### config.mk
export PLATFORM = asap7
export DESIGN_NAME = alu_seq
export DESIGN_NICKNAME = d
export VERILOG_FILES = /design/src/rtl/alu_pkg.sv /design/src/rtl/alu_core.sv /design/src/rtl/alu_seq.sv
export SDC_FILE = /design/constraint.sdc
export NUM_CORES = 1
export LEC_CHECK = 0
export CAP_MARGIN = 20
export CORE_MARGIN = 0.5
export CORE_UTILIZATION = 60
export CORNER = BC
export DETAILED_ROUTE_END_ITERATION = 6
export DONT_BUFFER_PORTS = 1
export PLACE_DENSITY = 0.78
export SETUP_SLACK_MARGIN = 50.0
export SLEW_MARGIN = 15
export SYNTH_ARGS = -nofsm -noshare
export SYNTH_HDL_FRONTEND = slang
export SYNTH_HIERARCHICAL = 1
export SYNTH_MINIMUM_KEEP_SIZE = 0
export SYNTH_SLANG_ARGS = --single-unit
export TNS_END_PERCENT = 20
### constraint.sdc
# times in ps, capacitances in fF
create_clock -name clk -period 460 [get_ports clk]
set_input_delay 138 -clock clk [delete_from_list [all_inputs] [get_ports clk]]
set_output_delay 138 -clock clk [all_outputs]
set_load 1 [all_outputs]
### src/rtl/alu_pkg.sv
// alu_pkg: operation group/op encodings and FSM states shared by the ALU blocks
package alu_pkg;
    localparam logic [1:0] GRP_LOGIC = 2'd0, GRP_ARIT = 2'd1, GRP_EXT = 2'd2;
    localparam logic [1:0] OP_AND = 2'd0, OP_OR = 2'd1, OP_XOR = 2'd2, OP_NOT = 2'd3;
    localparam logic [1:0] OP_ADD = 2'd0, OP_SUB = 2'd1, OP_NEGA = 2'd2, OP_NEGB = 2'd3;
    localparam logic [1:0] OP_MUL = 2'd0, OP_ADC = 2'd1, OP_SHL = 2'd2, OP_ASR = 2'd3;
    typedef enum logic {IDLE, BUSY} state_t;
endpackage

### src/rtl/alu_core.sv
// alu_core: combinational single-cycle datapath for every op except MUL
module alu_core
    import alu_pkg::*;
#(
    parameter int WIDTH = 8
) (
    input  logic [WIDTH-1:0] a,
    input  logic [WIDTH-1:0] b,
    input  logic [1:0]       op,
    input  logic             arit,
    input  logic             ext,
    input  logic             c_in,
    output logic [WIDTH-1:0] result,
    output logic             z,
    output logic             c,
    output logic             s,
    output logic             v
);
    localparam int M = WIDTH - 1;
    localparam logic [WIDTH-1:0] MIN = {1'b1, {(WIDTH-1){1'b0}}};
    logic [1:0]       w_grp;
    logic [WIDTH-1:0] w_x, w_y, w_logic;
    logic             w_ci, w_vadd, w_vsub;
    logic [WIDTH:0]   w_sum;
    // One shared adder serves add, sub, both negates and ADC
    always_comb begin
        w_grp = ext ? GRP_EXT : (arit ? GRP_ARIT : GRP_LOGIC);
        w_x = (w_grp == GRP_ARIT && op == OP_NEGA) ? ~a : (w_grp == GRP_ARIT && op == OP_NEGB) ? '0 : a;
        w_y = (w_grp != GRP_ARIT || op == OP_ADD) ? b : (op == OP_NEGA) ? '0 : ~b;
        w_ci = (w_grp == GRP_ARIT) ? (op != OP_ADD) : c_in;
        w_sum = {1'b0, w_x} + {1'b0, w_y} + {{WIDTH{1'b0}}, w_ci};
        w_logic = (op == OP_AND) ? a & b : (op == OP_OR) ? a | b : (op == OP_XOR) ? a ^ b : ~a;
        w_vadd = (a[M] == b[M]) && (w_sum[M] != a[M]);
        w_vsub = (a[M] != b[M]) && (w_sum[M] != a[M]);
        result = w_sum[M:0];
        c = w_sum[WIDTH];
        v = 1'b0;
        case (w_grp)
            GRP_LOGIC: begin
                result = w_logic;
                c = 1'b0;
            end
            GRP_ARIT: v = (op == OP_ADD) ? w_vadd : (op == OP_SUB) ? w_vsub : (op == OP_NEGA) ? (a == MIN) : (b == MIN);
            default: case (op)
                OP_ADC: v = w_vadd;
                OP_SHL: begin
                    result = {a[M-1:0], 1'b0};
                    c = a[M];
                    v = a[M] ^ a[M-1];
                end
                OP_ASR: begin
                    result = {a[M], a[M:1]};
                    c = a[0];
                end
                default: begin
                    result = '0;
                    c = 1'b0;
                end
            endcase
        endcase
        z = (result == '0);
        s = result[M];
    end
endmodule

### src/rtl/alu_seq.sv
// alu_seq: registered ALU with valid/ready input and an iterative shift-add multiplier
module alu_seq
    import alu_pkg::*;
#(
    parameter int WIDTH = 8
) (
    input  logic             clk,
    input  logic             reset,
    input  logic             in_valid,
    output logic             in_ready,
    input  logic [WIDTH-1:0] a,
    input  logic [WIDTH-1:0] b,
    input  logic [1:0]       op,
    input  logic             arit,
    input  logic             ext,
    output logic [WIDTH-1:0] r,
    output logic [WIDTH-1:0] r_hi,
    output logic             z,
    output logic             c,
    output logic             s,
    output logic             v,
    output logic             out_valid
);
    localparam int CW = $clog2(WIDTH);
    localparam logic [CW-1:0] LAST = CW'(WIDTH - 1);
    state_t             r_state, w_state_nxt;
    logic [CW-1:0]      r_cnt;
    logic [2*WIDTH-1:0] r_mcand, r_acc, w_acc_nxt;
    logic [WIDTH-1:0]   r_mplier, r_res_lo, r_res_hi, w_core_r;
    logic               r_z, r_c, r_s, r_v, r_out_valid;
    logic               w_core_z, w_core_c, w_core_s, w_core_v;
    logic               w_accept, w_mul_start, w_mul_done;
    alu_core #(.WIDTH(WIDTH)) u_core (
        .a(a), .b(b), .op(op), .arit(arit), .ext(ext), .c_in(r_c),
        .result(w_core_r), .z(w_core_z), .c(w_core_c), .s(w_core_s), .v(w_core_v)
    );
    always_comb begin
        in_ready = (r_state == IDLE) && !reset;
        w_accept = in_valid && in_ready;
        w_mul_start = w_accept && ext && (op == OP_MUL);
        w_mul_done = (r_state == BUSY) && (r_cnt == LAST);
        w_acc_nxt = r_acc + (r_mplier[0] ? r_mcand : '0);
        w_state_nxt = (r_state == IDLE) ? (w_mul_start ? BUSY : IDLE) : (w_mul_done ? IDLE : BUSY);
    end
    always_ff @(posedge clk) begin
        if (reset) r_state <= IDLE;
        else r_state <= w_state_nxt;
    end
    always_ff @(posedge clk) begin
        if (reset) begin
            r_cnt <= '0;
            r_mcand <= '0;
            r_mplier <= '0;
            r_acc <= '0;
            r_res_lo <= '0;
            r_res_hi <= '0;
            {r_z, r_c, r_s, r_v, r_out_valid} <= '0;
        end else begin
            r_out_valid <= 1'b0;
            if (w_accept && !w_mul_start) begin
                r_res_lo <= w_core_r;
                r_res_hi <= '0;
                {r_z, r_c, r_s, r_v} <= {w_core_z, w_core_c, w_core_s, w_core_v};
                r_out_valid <= 1'b1;
            end
            if (w_mul_start) begin
                r_mcand <= {{WIDTH{1'b0}}, a};
                r_mplier <= b;
                r_acc <= '0;
                r_cnt <= '0;
            end else if (r_state == BUSY) begin
                r_acc <= w_acc_nxt;
                r_mcand <= r_mcand << 1;
                r_mplier <= r_mplier >> 1;
                r_cnt <= r_cnt + 1'b1;
                if (w_mul_done) begin
                    r_res_lo <= w_acc_nxt[WIDTH-1:0];
                    r_res_hi <= w_acc_nxt[2*WIDTH-1:WIDTH];
                    r_z <= (w_acc_nxt == '0);
                    r_c <= |w_acc_nxt[2*WIDTH-1:WIDTH];
                    r_s <= w_acc_nxt[2*WIDTH-1];
                    r_v <= 1'b0;
                    r_out_valid <= 1'b1;
                end
            end
        end
    end
    assign r = r_res_lo;
    assign r_hi = r_res_hi;
    assign {z, c, s, v, out_valid} = {r_z, r_c, r_s, r_v, r_out_valid};
endmodule

Word level (Yosys, flattened, before mapping)
Cells that the tools add are included.
Widths: inputs -> output; s select.
Cells by class
  add/subtract/negate cells: 4
  equality and inequality tests: 11
  mux-type cells: 55
  bitwise gates (word level): 7
  reduce and logical (&&, ||, !) cells: 21
Operators by type and width (count)
  $mux 8: 19
  $mux 1: 28
  $pmux 8 s3: 1
  $add 16x16->16: 1
  $eq 8x8->1 const B: 2
  $logic_not 16->1: 1
  $mux 16: 1
  $not 8->8: 2
  $pmux 8 s2: 1
  $logic_and 1x1->1: 10
  $add 8x8->9: 1
  $add 9x1->9: 1
  $and 8x8->8: 1
  $logic_not 8->1: 1
  $or 8x8->8: 1
  $reduce_or 8->1: 1
  $xor 8x8->8: 1
  $pmux 1 s2: 3
  $eq 2x1->1 const B: 2
  $eq 2x2->1 const B: 2
  $logic_not 2->1: 2
  $reduce_bool 2->1: 2
  $add 3x1->3 const B: 1
  $eq 3x3->1 const B: 1
  other kinds (10): 12
Word-level totals
  bits in registers: 65
  input bits: 23
  output and inout bits: 22
  logic and storage cells: 111

Depth between registers and ports, before layout
Gate-level depths: netlist of run 1.
  word-level depth: 17
  gate-level depth with buffers: 15

By module
Netlist of run 1, hierarchy kept.
Modules (own cells, without submodules)
  alu_seq: times used 1, cells each 589, area each 71.325 um^2, sequential area each 18.954 um^2
  alu_core: times used 1, cells each 314, area each 32.834 um^2, sequential area each 0.000 um^2

Least setup slack after synthesis of run 1
OpenSTA, ideal clock, no wires.
  path kind: input -> register
  start point: input ext
  end point: register r_z (netlist: z)
  arrival time: 393.3 ps
  path slack: 57.0 ps
  stages: 14
  cells stage by stage: BUFx3 -> INVx3 -> BUFx6f -> AND4x1 -> NOR3x1 -> NOR2x1 -> AND5x2 -> OA31x2 -> XOR2x2 -> OA211x2 -> OA211x2 -> NAND2x1 -> AO21x1 -> OAI21x1
Between the ends
  longest elaborated chain between the ends: 14
Ends and longest elaborated chain
  start: declaration: RTL line alu_seq.sv:15  | input logic ext,
  $mux 2 *: RTL line alu_core.sv:27  | w_grp = ext ? GRP_EXT : (arit ? GRP_ARIT : GRP_LOGIC);
  $eq 2x1->1: RTL line alu_core.sv:28, alu_core.sv:30, alu_core.sv:38
  $logic_and 1x1->1: RTL line alu_core.sv:28  | w_x = (w_grp == GRP_ARIT && op == OP_NEGA) ? ~a : (w_grp == GRP_ARIT && op == OP_NEGB) ? '0 : a;
  $mux 8 (2 in a row): RTL line alu_core.sv:28
  $add 8x8->9: RTL line alu_core.sv:31  | w_sum = {1'b0, w_x} + {1'b0, w_y} + {{WIDTH{1'b0}}, w_ci};
  $add 9x1->9: RTL line alu_core.sv:31
  $pmux 8 s3: RTL line alu_core.sv:44  | default: case (op)
  $pmux 8 s2 *: RTL line alu_core.sv:38  | case (w_grp)
  $logic_not 8->1 *: RTL line alu_core.sv:61  | z = (result == '0);
  via w_core_z: RTL line alu_seq.sv:31  | logic w_core_z, w_core_c, w_core_s, w_core_v;
  $mux 1 *: RTL line alu_seq.sv:60  | if (w_accept && !w_mul_start) begin
  $mux 1: RTL line alu_seq.sv:76  | if (w_mul_done) begin
  $mux 1: RTL line alu_seq.sv:71  | end else if (r_state == BUSY) begin
  $mux 1 *: RTL line alu_seq.sv:66  | if (w_mul_start) begin
  end signal: assignment: RTL line alu_seq.sv:63  | {r_z, r_c, r_s, r_v} <= {w_core_z, w_core_c, w_core_s, w_core_v};
  end signal: assignment: RTL line alu_seq.sv:79  | r_z <= (w_acc_nxt == '0);
  end: declaration: RTL line alu_seq.sv:30  | logic r_z, r_c, r_s, r_v, r_out_valid;
Mark *: on every way through the listed nets, which the timed path passes. The rest lies on a longest branch.
A chain may end at the register's enable or synchronous reset.

Worst setup path after layout of run 1
  start point: input op[0]
  end point: register r_z (netlist: z)
Between the ends
  longest elaborated chain between the ends: 13
Ends and longest elaborated chain
  start: declaration: RTL line alu_seq.sv:13  | input logic [1:0] op,
  $eq 2x2->1: RTL line alu_core.sv:28, alu_core.sv:44
  $logic_and 1x1->1: RTL line alu_core.sv:28
  $mux 8 (2 in a row): RTL line alu_core.sv:28
  $add 8x8->9: RTL line alu_core.sv:31
  $add 9x1->9: RTL line alu_core.sv:31
  $pmux 8 s3: RTL line alu_core.sv:44
  $pmux 8 s2 *: RTL line alu_core.sv:38
  $logic_not 8->1 *: RTL line alu_core.sv:61
  via w_core_z: RTL line alu_seq.sv:31
  $mux 1 *: RTL line alu_seq.sv:60
  $mux 1: RTL line alu_seq.sv:76
  $mux 1: RTL line alu_seq.sv:71
  $mux 1 *: RTL line alu_seq.sv:66
Marks and branches as above.

==> results.json, run 1 <==
{
  "ctsResizeCount": 0,
  "fmax_ghz": 2.66,
  "root_buffer": "BUFx4",
  "outcome": "finished clean",
  "ys_warn_count": 33,
  "critPathArrivalTime_ps": 422,
  "ys.flop_type": "DFFHQNx1",
  "antenna_left": 0,
  "relSlewSlack_pct": 50.7,
  "setup_viol": 0,
  "worst_slack_ps": 84.0,
  "cts_max_level": 3,
  "dr.first_iter.drc_count": 310,
  "diodes": 0,
  "overflow": 0,
  "port-buffer-count": 0,
  "worst_setup_path_end_kind": "flop",
  "p_leak_nw": 68.5,
  "synth.largest_area_cell": "DFFHQNx1",
  "max_cap_viol_count": 0,
  "fin_crit_ps": 376,
  "core_um2": 170,
  "rsz0062_at_grt": "false",
  "layout_commonest_cell": "INVx1",
  "io_pins": 45,
  "syn_nets": 927,
  "clock_skew_ps": 4.51,
  "start_util_pct": 61.2,
  "synth_top_area_share_pct": 18.2,
  "pwr-share-clk_pct": 36.0,
  "synth_seq_cells": 65,
  "clk_path_buf_depth": 2,
  "postCtsSetupBuffers": 0,
  "hold_path.class": "flop to flop",
  "synth_cells": 903,
  "place_ws_ps": 40.8,
  "vdd_ir_drop_max_mv": 1.82,
  "setup_tns_ps": 0,
  "critPathMaxFanout": 51,
  "switching_share_pct": 29.8,
  "numCtsBuffers": 9,
  "wl_per_cell_um": 2.35,
  "via_per_inst": 8.70,
  "nets": 860,
  "p_int_uw": 381,
  "dr.pass1.iters": 4,
  "dr_total_vias": 8156,
  "synth_cell_types": 53,
  "cts_num_sinks": 65,
  "synth.area.top_cells": "DFFHQNx1, AND2x2, NOR2x1",
  "die_width_um": 14.2,
  "ys_seq_area_share_pct": 18.2,
  "seq_power_share_pct": 40.9,
  "cts_tree": "built",
  "powerDensity_mw_per_mm2": 5290,
  "post-route-period-util_pct": 81.7,
  "cts_hold_buf": 0,
  "tightest_slew_ps": 158,
  "place.gp.congestion": 0.588,
  "synth.avg_cell_area_um2": 0.115,
  "grt_pass1_vias": 6963,
  "synth-async-reset-ratio_pct": 0,
  "grt_max_degree": 55,
  "std_cell_rows": 48,
  "drc": 0,
  "grt_use_total_pct": 13.4,
  "post_route_cells_drive_above_1_share_pct": 35.1,
  "clk_pin_slew_ps": 20,
  "dieArea_um2": 201,
  "hpwl_um": 1600,
  "critPathKind": "input port to flop",
  "p_sw_uw": 161,
  "finalHoldViolCount": 0,
  "final_cell_mix": "INVx1, AND2x2, NOR2x1, AO21x1, DFFHQNx1",
  "area_growth_pct": -1.67,
  "synth_area_um2": 104,
  "comb_power_share_pct": 23.1,
  "critPathLaunchType": "input port",
  "final_max_slew_viol_count": 0,
  "clk_latency_ps": 50,
  "crit_required_ps": 506,
  "die_y_um": 14.2,
  "grt_pass1_wl_um": 3440,
  "wirelength_um": 2210
}
[stage by stage]
step / instance area [um2] / hold WS, ps / power [mW] / std cells / utilization (%)
final: 102 / 46.5 / 0.542 / 937 / 60.2
after global routing: 102 / 49.2 / 0.555 / 937 / 60.2
after CTS: 102 / 47.1 / 0.543 / 937 / 60.2
after detailed placement: 100 / 46.9 / 0.354 / 921 / 58.9
after global placement: 100 / 44.3 / 0.353 / 921 / 58.9
after floorplan: 104 / 43.7 / 0.366 / 903 / -
[synth_stat cells, types with 5 or more instances]
cell and n:
AND3x1 22, AND4x1 9, OR3x1 38, AO221x1 10, NAND3x1 7, BUFx2 57
DFFHQNx1 65, OAI21x1 15, OA211x2 48, OR4x1 20, XNOR2x2 31, AO21x1 65
AND5x1 6, OA33x2 5, OAI22x1 7, AOI211x1 7, AND2x2 76, INVx1 77
BUFx4f 5, OR2x2 18, NOR2x1 72, MAJx2 14, AO31x2 6, NAND2x1 57
OR5x1 8, BUFx3 10, AOI21x1 16, OA21x2 34, AOI221x1 5, AO32x1 22
AOI22x1 7, XOR2x2 12, OA31x2 6, BUFx6f 12
[critical path: stages]
cell and delay, ps:
NOR2x2 16, OR3x2 41, AO32x1 35, AOI221x1 20, AND5x2 35, OA31x2 23
XOR2x2 19, OA211x2 22, OA211x2 28, NAND2x1 10, AO21x1 16, OAI21x1 8
[logic make-up after synthesis]
| logic type | count (synthesis) | share of synthesized area, % |
|---|---|---|
| flip-flops | 65 | 18.2 |
| AO/OA/AOI/OAI | 266 | 31.1 |
| AND/OR/NAND/NOR | 347 | 31.2 |
| adder cells (fa/ha/maj) | 15 | 1.96 |
| buffers and inverters | 165 | 10.6 |
| XOR/XNOR | 45 | 6.96 |
[final timing paths]
kind	slack, ps	cells after the start	endpoint	startpoint
hold / removal	47	2	r_cnt[1]$_SDFFE_PP0P_	r_cnt[1]$_SDFFE_PP0P_
hold reg to reg	47	2	r_cnt[1]$_SDFFE_PP0P_	r_cnt[1]$_SDFFE_PP0P_
setup reg to reg	108	9	c$_SDFF_PP0_	r_mplier[0]$_SDFFE_PP0P_
setup / recovery	84	12	z$_SDFF_PP0_	op[0]
[per-layer routing]
layer  track usage (%)  routed length [um]  part of all wire [%]
M7                   0                   0                     0
M6                   0                   0                     0
M4                3.09                 303                    14
M3                26.4                1080                    49
M5                1.76                  24                   1.1
M2                33.5                 796                    36
[final cells by class]
type	instances	area, um2
Clock buffer	11	1.59
Clock inverter	5	0.729
Fill cell	885	67.6
Inverter	80	3.59
Multi-Input combinational cell	673	74.2
Sequential cell	65	19.0
Tap cell	96	2.80
Timing Repair Buffer	7	0.612
[power by group through the flow]
stage	Combinational [mW]	Sequential, mW	Clock [mW]
detailed placement	0.124	0.230	0
global route	0.130	0.222	0.203
floorplan	0.138	0.228	0
global placement	0.123	0.230	0
CTS	0.124	0.222	0.197
finish	0.125	0.222	0.195
[registers in the layout, indices dropped and copies added (netlist names)]
name / count
r_mplier: 8
out_valid: 1
v: 1
r: 8
r_state: 1
r_hi: 8
r_cnt: 3
s: 1
r_acc: 16
z: 1
r_mcand: 16
c: 1
Note: power is estimated with default switching activity, not from simulation.
==> run 2, diff against run 1 <==
Settings changed: ABC_AREA set to 1.
Clock period 460 ps to 380 ps, I/O delays scaled along.
==> run 2 against run 1 <==
  * Setup slack got worse by 27 ps
  * Highest routed layer unchanged
  * Critical path type is now flop to flop
  * Combinational power increased by 41%
  * Final area decreased by 3.6%
==> results.json, run 2 <==
{
  "clk_latency_ps": 48,
  "final_cell_mix": "INVx1, NOR2x1, NAND2x1, DFFHQNx1, OAI21x1",
  "grt_use_total_pct": 13.2,
  "fin_area_um2": 98.8,
  "synth-async-reset-ratio_pct": 0,
  "placedInstanceArea_um2": 96.4,
  "max_cap_viol_count": 0,
  "final_max_slew_viol_count": 0,
  "area_growth_pct": 2.95,
  "crit_required_ps": 418,
  "clk_pin_slew_ps": 17,
  "critPathArrivalTime_ps": 361,
  "placed_cells": 930,
  "vdd_ir_drop_max_mv": 3.02,
  "synth_cell_types": 38,
  "synth.avg_cell_area_um2": 0.111,
  "syn_nets": 889,
  "dr_total_vias": 6849,
  "critPathKind": "flop to flop",
  "place.gp.congestion": 0.620,
  "dr.pass1.iters": 4,
  "clock_skew_ps": 3.24,
  "ys_warn_count": 33,
  "synth_seq_cells": 65,
  "ys_seq_area_share_pct": 19.8,
  "max_stage_delay_ps": 45,
  "tightest_slew_ps": 110,
  "critPathMaxFanout": 23,
  "hpwl_um": 1580,
  "grt_max_degree": 39,
  "cp_cell_sequence": "BUFx4, NOR2x1, XOR2x2, NAND2x2, NOR2x2, AND2x2, NAND2x1, NAND3x1, NAND2x2, NOR2x1, NAND2x1, OAI21x1, AOI21x1",
  "layout_commonest_cell": "INVx1",
  "setup_viol": 0,
  "worst_setup_path_end_kind": "flop",
  "worstPathBufferInverterCount": 1,
  "synth_cells": 865,
  "cts_max_level": 3,
  "overflow": 0,
  "reg_top3": "r_acc x16, r_mcand x16",
  "ys.flop_type": "DFFHQNx1",
  "critPathLaunchType": "flop",
  "die_y_um": 13.6,
  "grt_pass1_vias": 6344,
  "setup_tns_ps": 0,
  "port-buffer-count": 0,
  "numCtsBuffers": 9,
  "outcome": "finished clean",
  "synth_top_area_share_pct": 19.8,
  "std_cell_rows": 46,
  "diodes": 0,
  "cts_tree": "built",
  "start_util_pct": 61.4,
  "critPathSlowestCell": "DFFHQNx1",
  "yosys-top-cells-count": "INVx1, NOR2x1, NAND2x1",
  "finalHoldViolCount": 0,
  "hold_path.class": "flop to flop",
  "relSlewSlack_pct": 65.7,
  "fin_crit_ps": 323,
  "drc": 0,
  "ctsResizeCount": 0,
  "fillerInstances": 849,
  "postCtsSetupBuffers": 0,
  "post_route_cells_drive_above_1_share_pct": 25.3,
  "clk_path_buf_depth": 2,
  "core_um2": 156,
  "dieArea_um2": 186,
  "via_per_inst": 7.24,
  "rsz0062_at_grt": "false",
  "yosysMostFrequentCell": "INVx1",
  "power_uw": 702,
  "die_width_um": 13.6,
  "antenna_left": 0,
  "io_pins": 45,
  "whs_ps": 45.3,
  "post-route-period-util_pct": 84.9,
  "cts_hold_buf": 0,
  "powerDensity_mw_per_mm2": 7100,
  "cts_num_sinks": 65,
  "synth.area.top_cells": "DFFHQNx1, NOR2x1, NAND2x1",
  "layoutNonFillerInstCount": 946,
  "wl_per_cell_um": 2.02,
  "crit_family": "simple AND/OR/NAND/NOR gates",
  "fmax_ghz": 3.10,
  "wirelength_um": 1910,
  "p_leak_nw": 65.3,
  "root_buffer": "BUFx4",
  "synth_area_um2": 96.0,
  "grt_pass1_wl_um": 3070,
  "synth.largest_area_cell": "DFFHQNx1",
  "nets": 873,
  "dr.first_iter.drc_count": 99
}
## run 2: kinds of logic (layout without fill, tap and decap cells)
kind of cell             after synthesis  in the layout  synth area share (%)
buffers and inverters                181            170                  10.2
adder cells (fa/ha/maj)                3              3                 0.486
XOR/XNOR                              44             44                  7.42
flip-flops                            65             65                  19.8
AO/OA/AOI/OAI                        250            250                  28.6
AND/OR/NAND/NOR                      322            322                  33.6
## run 2: layout make-up
| cell class | instances | area (um2) | share of cell area (%) |
|---|---|---|---|
| multi-input cells | 619 | 67.4 | 68.3 |
| clock buffers | 13 | 2.06 | 2.08 |
| repair buffers | 7 | 0.685 | 0.694 |
| clock inverters | 3 | 0.292 | 0.295 |
| inverters | 147 | 6.66 | 6.75 |
| well taps | 92 | 2.68 | 2.72 |
| flip-flops and latches | 65 | 19.0 | 19.2 |
## run 2: stage by stage
step           setup slack [ps]  util (%)
2_1_floorplan              18.2         -
3_3_place_gp               22.8      61.7
3_5_place_dp               14.3      61.7
4_1_cts                    61.2      63.2
5_1_grt                    51.4      63.2
6_report                   57.3      63.2
## run 2: final timing paths
kind	from	to	slack (ps)	cells past startpoint
worst min register to register	r_cnt[0]$_SDFFE_PP0P_	r_cnt[0]$_SDFFE_PP0P_	45	2
worst max register to register	r_mplier[0]$_SDFFE_PP0P_	c$_SDFF_PP0_	57	13
worst max-delay path	r_mplier[0]$_SDFFE_PP0P_	c$_SDFF_PP0_	57	13
worst min-delay path	r_cnt[0]$_SDFFE_PP0P_	r_cnt[0]$_SDFFE_PP0P_	45	2
## run 2: power by group
part | switching [mW] | leakage [nW] | internal [mW] | total [mW]
sequential | 0.00346 | 10.7 | 0.265 | 0.268
combinational | 0.105 | 52.5 | 0.0709 | 0.176
clock | 0.108 | 2.05 | 0.150 | 0.258
total | 0.216 | 65.3 | 0.486 | 0.702
## run 2: per-layer routing
metal / global-route usage, % / up-vias / wire length [um]
M2: 31.9 / 3604 / 714
M7: 0 / - / 0
M6: 0 / 0 / 0
M5: 2.05 / 0 / 26
M1: - / 2766 / -
M4: 4.78 / 25 / 266
M3: 25.2 / 454 / 904
## run 2: worst reg2reg max path, delay by kind of cell (launching register included)
kind            cells  stage delay (ps)
compound gates      2               22
buf+inv             1               42
xor+xnor            1               40
simple gates        9              164
flops               1               45
==> run 3, diff against run 2 <==
Settings changed: ABC_AREA 1 to 0, CORE_UTILIZATION 60 to 59, PLACE_DENSITY 0.78 to 0.8.
Clock period 380 ps to 280 ps, I/O delays scaled along.
==> run 3 against run 2 <==
  * The flow now finishes with violations (negative setup slack)
  * Utilization is 3.9 points higher
  * First-iteration DRC count is 140% higher
  * Routed wire length is 20% higher
  * Clock skew is 1.1 ps higher
  * Setup slack worse by 92 ps
  * Non-clock buffer count is 146 higher
  * Largest cell class unchanged
  * Largest power group is now clock
  * Highest routed layer unchanged
==> results.json, run 3 (synthesis gave the netlist of run 1 again) <==
{
  "port-buffer-count": 0,
  "cts_max_level": 3,
  "critPathSlowestCell": "DFFHQNx1",
  "root_buffer": "BUFx4",
  "crit_required_ps": 328,
  "crit_family": "compound AO/OA/AOI/OAI gates",
  "fin_area_um2": 117,
  "cts_tree": "built",
  "dieArea_um2": 204,
  "std_cell_rows": 49,
  "grt_pass1_wl_um": 3650,
  "p_sw_uw": 274,
  "r2r_slack_ps": -35,
  "max_stage_delay_ps": 44,
  "cts_num_sinks": 65,
  "clk_latency_ps": 49,
  "switching_share_pct": 28.0,
  "placed_cells": 1061,
  "drc": 0,
  "diodes": 0,
  "clk_pin_slew_ps": 20,
  "p_int_uw": 703,
  "layoutNonFillerInstCount": 1085,
  "max_cap_viol_count": 0,
  "hpwl_um": 1750,
  "die_width_um": 14.3,
  "wirelength_um": 2290,
  "numCtsBuffers": 9,
  "dr_total_vias": 8670,
  "reg_top3": "r_acc x16, r_mcand x16",
  "top_layer_used": "M5",
  "seq_power_share_pct": 37.2,
  "p_leak_nw": 88.3,
  "area_growth_pct": 12.7,
  "comb_power_share_pct": 25.5,
  "hold_path.class": "input port to flop",
  "worst_setup_path_end_kind": "flop",
  "core_um2": 175,
  "m2_length_um": 811,
  "final_max_slew_viol_count": 0,
  "violations": "negative setup slack",
  "dr.first_iter.drc_count": 236,
  "pwr-share-clk_pct": 37.3,
  "cp_cell_sequence": "OR3x1, INVx1, FAx1, BUFx3, AO21x1, AO221x1, AO32x1, AO21x1, OA222x2, XNOR2x2, OR5x1, OA211x2",
  "cts_hold_buf": 0,
  "setup_viol": 19,
  "dr_wl_m4_um": 273,
  "min_to": "r_mcand[0]$_SDFFE_PP0P_",
  "layout_commonest_cell": "BUFx3",
  "worstPathBufferInverterCount": 2,
  "nets": 1006,
  "final_cell_mix": "BUFx3, AND2x2, INVx1, NOR2x1, DFFHQNx1",
  "fillerInstances": 864,
  "whs_ps": 32.4,
  "place_ws_ps": -60.3,
  "start_util_pct": 59.5,
  "outcome": "complete, but fails checks",
  "clock_skew_ps": 4.30,
  "placedInstanceArea_um2": 113,
  "clk_path_buf_depth": 2,
  "fin_crit_ps": 315,
  "vdd_ir_drop_max_mv": 5.53,
  "dr.pass1.iters": 4,
  "fmax_ghz": 3.18,
  "grt_pass1_vias": 7752,
  "wl_per_cell_um": 2.11,
  "rsz0062_at_grt": "true",
  "place.gp.congestion": 0.590,
  "critPathMaxFanout": 6,
  "ff2ff_path_depth": 12,
  "tightest_slew_ps": 64.6,
  "path_common_cell": "AO21x1",
  "overflow": 0,
  "critPathKind": "flop to flop",
  "fin_util_pct": 67.1,
  "via_per_inst": 7.99,
  "rr_endpoint": "c$_SDFF_PP0_",
  "antenna_left": 0,
  "post-route-period-util_pct": 112,
  "grt_max_degree": 52,
  "io_pins": 45,
  "critPathArrivalTime_ps": 362,
  "grt_use_total_pct": 13.5,
  "holdCritStartpoint": "reset",
  "finalHoldViolCount": 0,
  "hold_depth": 1,
  "m3RoutedLength_um": 1170,
  "relSlewSlack_pct": 79.8,
  "post_route_cells_drive_above_1_share_pct": 45.5,
  "die_y_um": 14.3,
  "worst_slack_ps": -34.7,
  "critPathLaunchType": "flop",
  "r2r-start": "r_mplier[0]$_SDFFE_PP0P_",
  "powerDensity_mw_per_mm2": 8320
}
-- run 3: cell count changes in the layout (fill, tap and decap cells not counted), moves of 26 or more --
| cell | before | now |
|---|---|---|
| AOI21x1 | 46 | 16 |
| BUFx3 | 5 | 135 |
| INVx1 | 136 | 73 |
| NAND2x1 | 84 | 56 |
| NOR2x1 | 98 | 71 |
| OA211x2 | 8 | 48 |
| OAI21x1 | 59 | 15 |
| OR3x1 | 3 | 38 |
| XNOR2x2 | 5 | 31 |
-- run 3: area by class of cell --
cell class              count  area, um2  share of cell area [%]
clock buffers              12       2.03                    1.73
clock inverters             4      0.627                   0.534
inverters                  80       3.72                    3.17
multi-input cells         673       74.5                    63.5
flip-flops and latches     65       19.0                    16.1
well taps                  98       2.86                    2.43
repair buffers            153       14.7                    12.5
-- run 3: worst register-to-register path: cells and delay by family, from the launching register on --
kind,cells,stage delay (ps)
AND/OR/NAND/NOR,2,60
XOR/XNOR,1,20
adder cells (fa/ha/maj),1,14
flip-flops,1,44
buffers and inverters,2,31
AO/OA/AOI/OAI,6,145
-- run 3: through the flow --
step / total power [mW] / TNS, ps
after floorplan: 0.606 / -747
after global placement: 0.620 / -551
after detailed placement: 0.622 / -595
after CTS: 0.977 / -133
after global routing: 0.998 / -352
final: 0.977 / -207
-- run 3: repair_timing --
action / CTS / global route
endpoints found under the setup margin: 31 / 33
pin swaps: 35 / 18
gates resized for setup: 17 / 1
endpoints found under the hold margin: 0 / 0
setup buffers: 5 / 3
-- run 3: worst max-delay path by stage --
| stage | start | to | slack [ps] | depth (start not counted) |
|---|---|---|---|---|
| 2_1_floorplan | r_mplier[0]$_SDFFE_PP0P_ | c$_SDFF_PP0_ | -82 | 14 |
| 4_1_cts | r_mplier[0]$_SDFFE_PP0P_ | c$_SDFF_PP0_ | -29 | 12 |
| 6_report | r_mplier[0]$_SDFFE_PP0P_ | c$_SDFF_PP0_ | -35 | 12 |
| 3_5_place_dp | op[0] | z$_SDFF_PP0_ | -60 | 12 |
| 5_1_grt | r_mplier[0]$_SDFFE_PP0P_ | c$_SDFF_PP0_ | -41 | 12 |
| 3_3_place_gp | op[0] | z$_SDFF_PP0_ | -57 | 12 |
-- run 3: metal layers --
metal | global-route usage, % | vias up
M5 | 2.71 | 0
M3 | 28.2 | 600
M4 | 3.43 | 56
M6 | 0 | 0
M1 | - | 3349
M2 | 30.6 | 4665
M7 | 0 | -
-- run 3: power by group through the flow --
stage               Combinational [mW]  Sequential [mW]  Clock [mW]
floorplan                        0.230            0.375           0
global route                     0.258            0.363       0.377
global placement                 0.243            0.377           0
detailed placement               0.245            0.377           0
finish                           0.249            0.363       0.364
CTS                              0.248            0.363       0.366
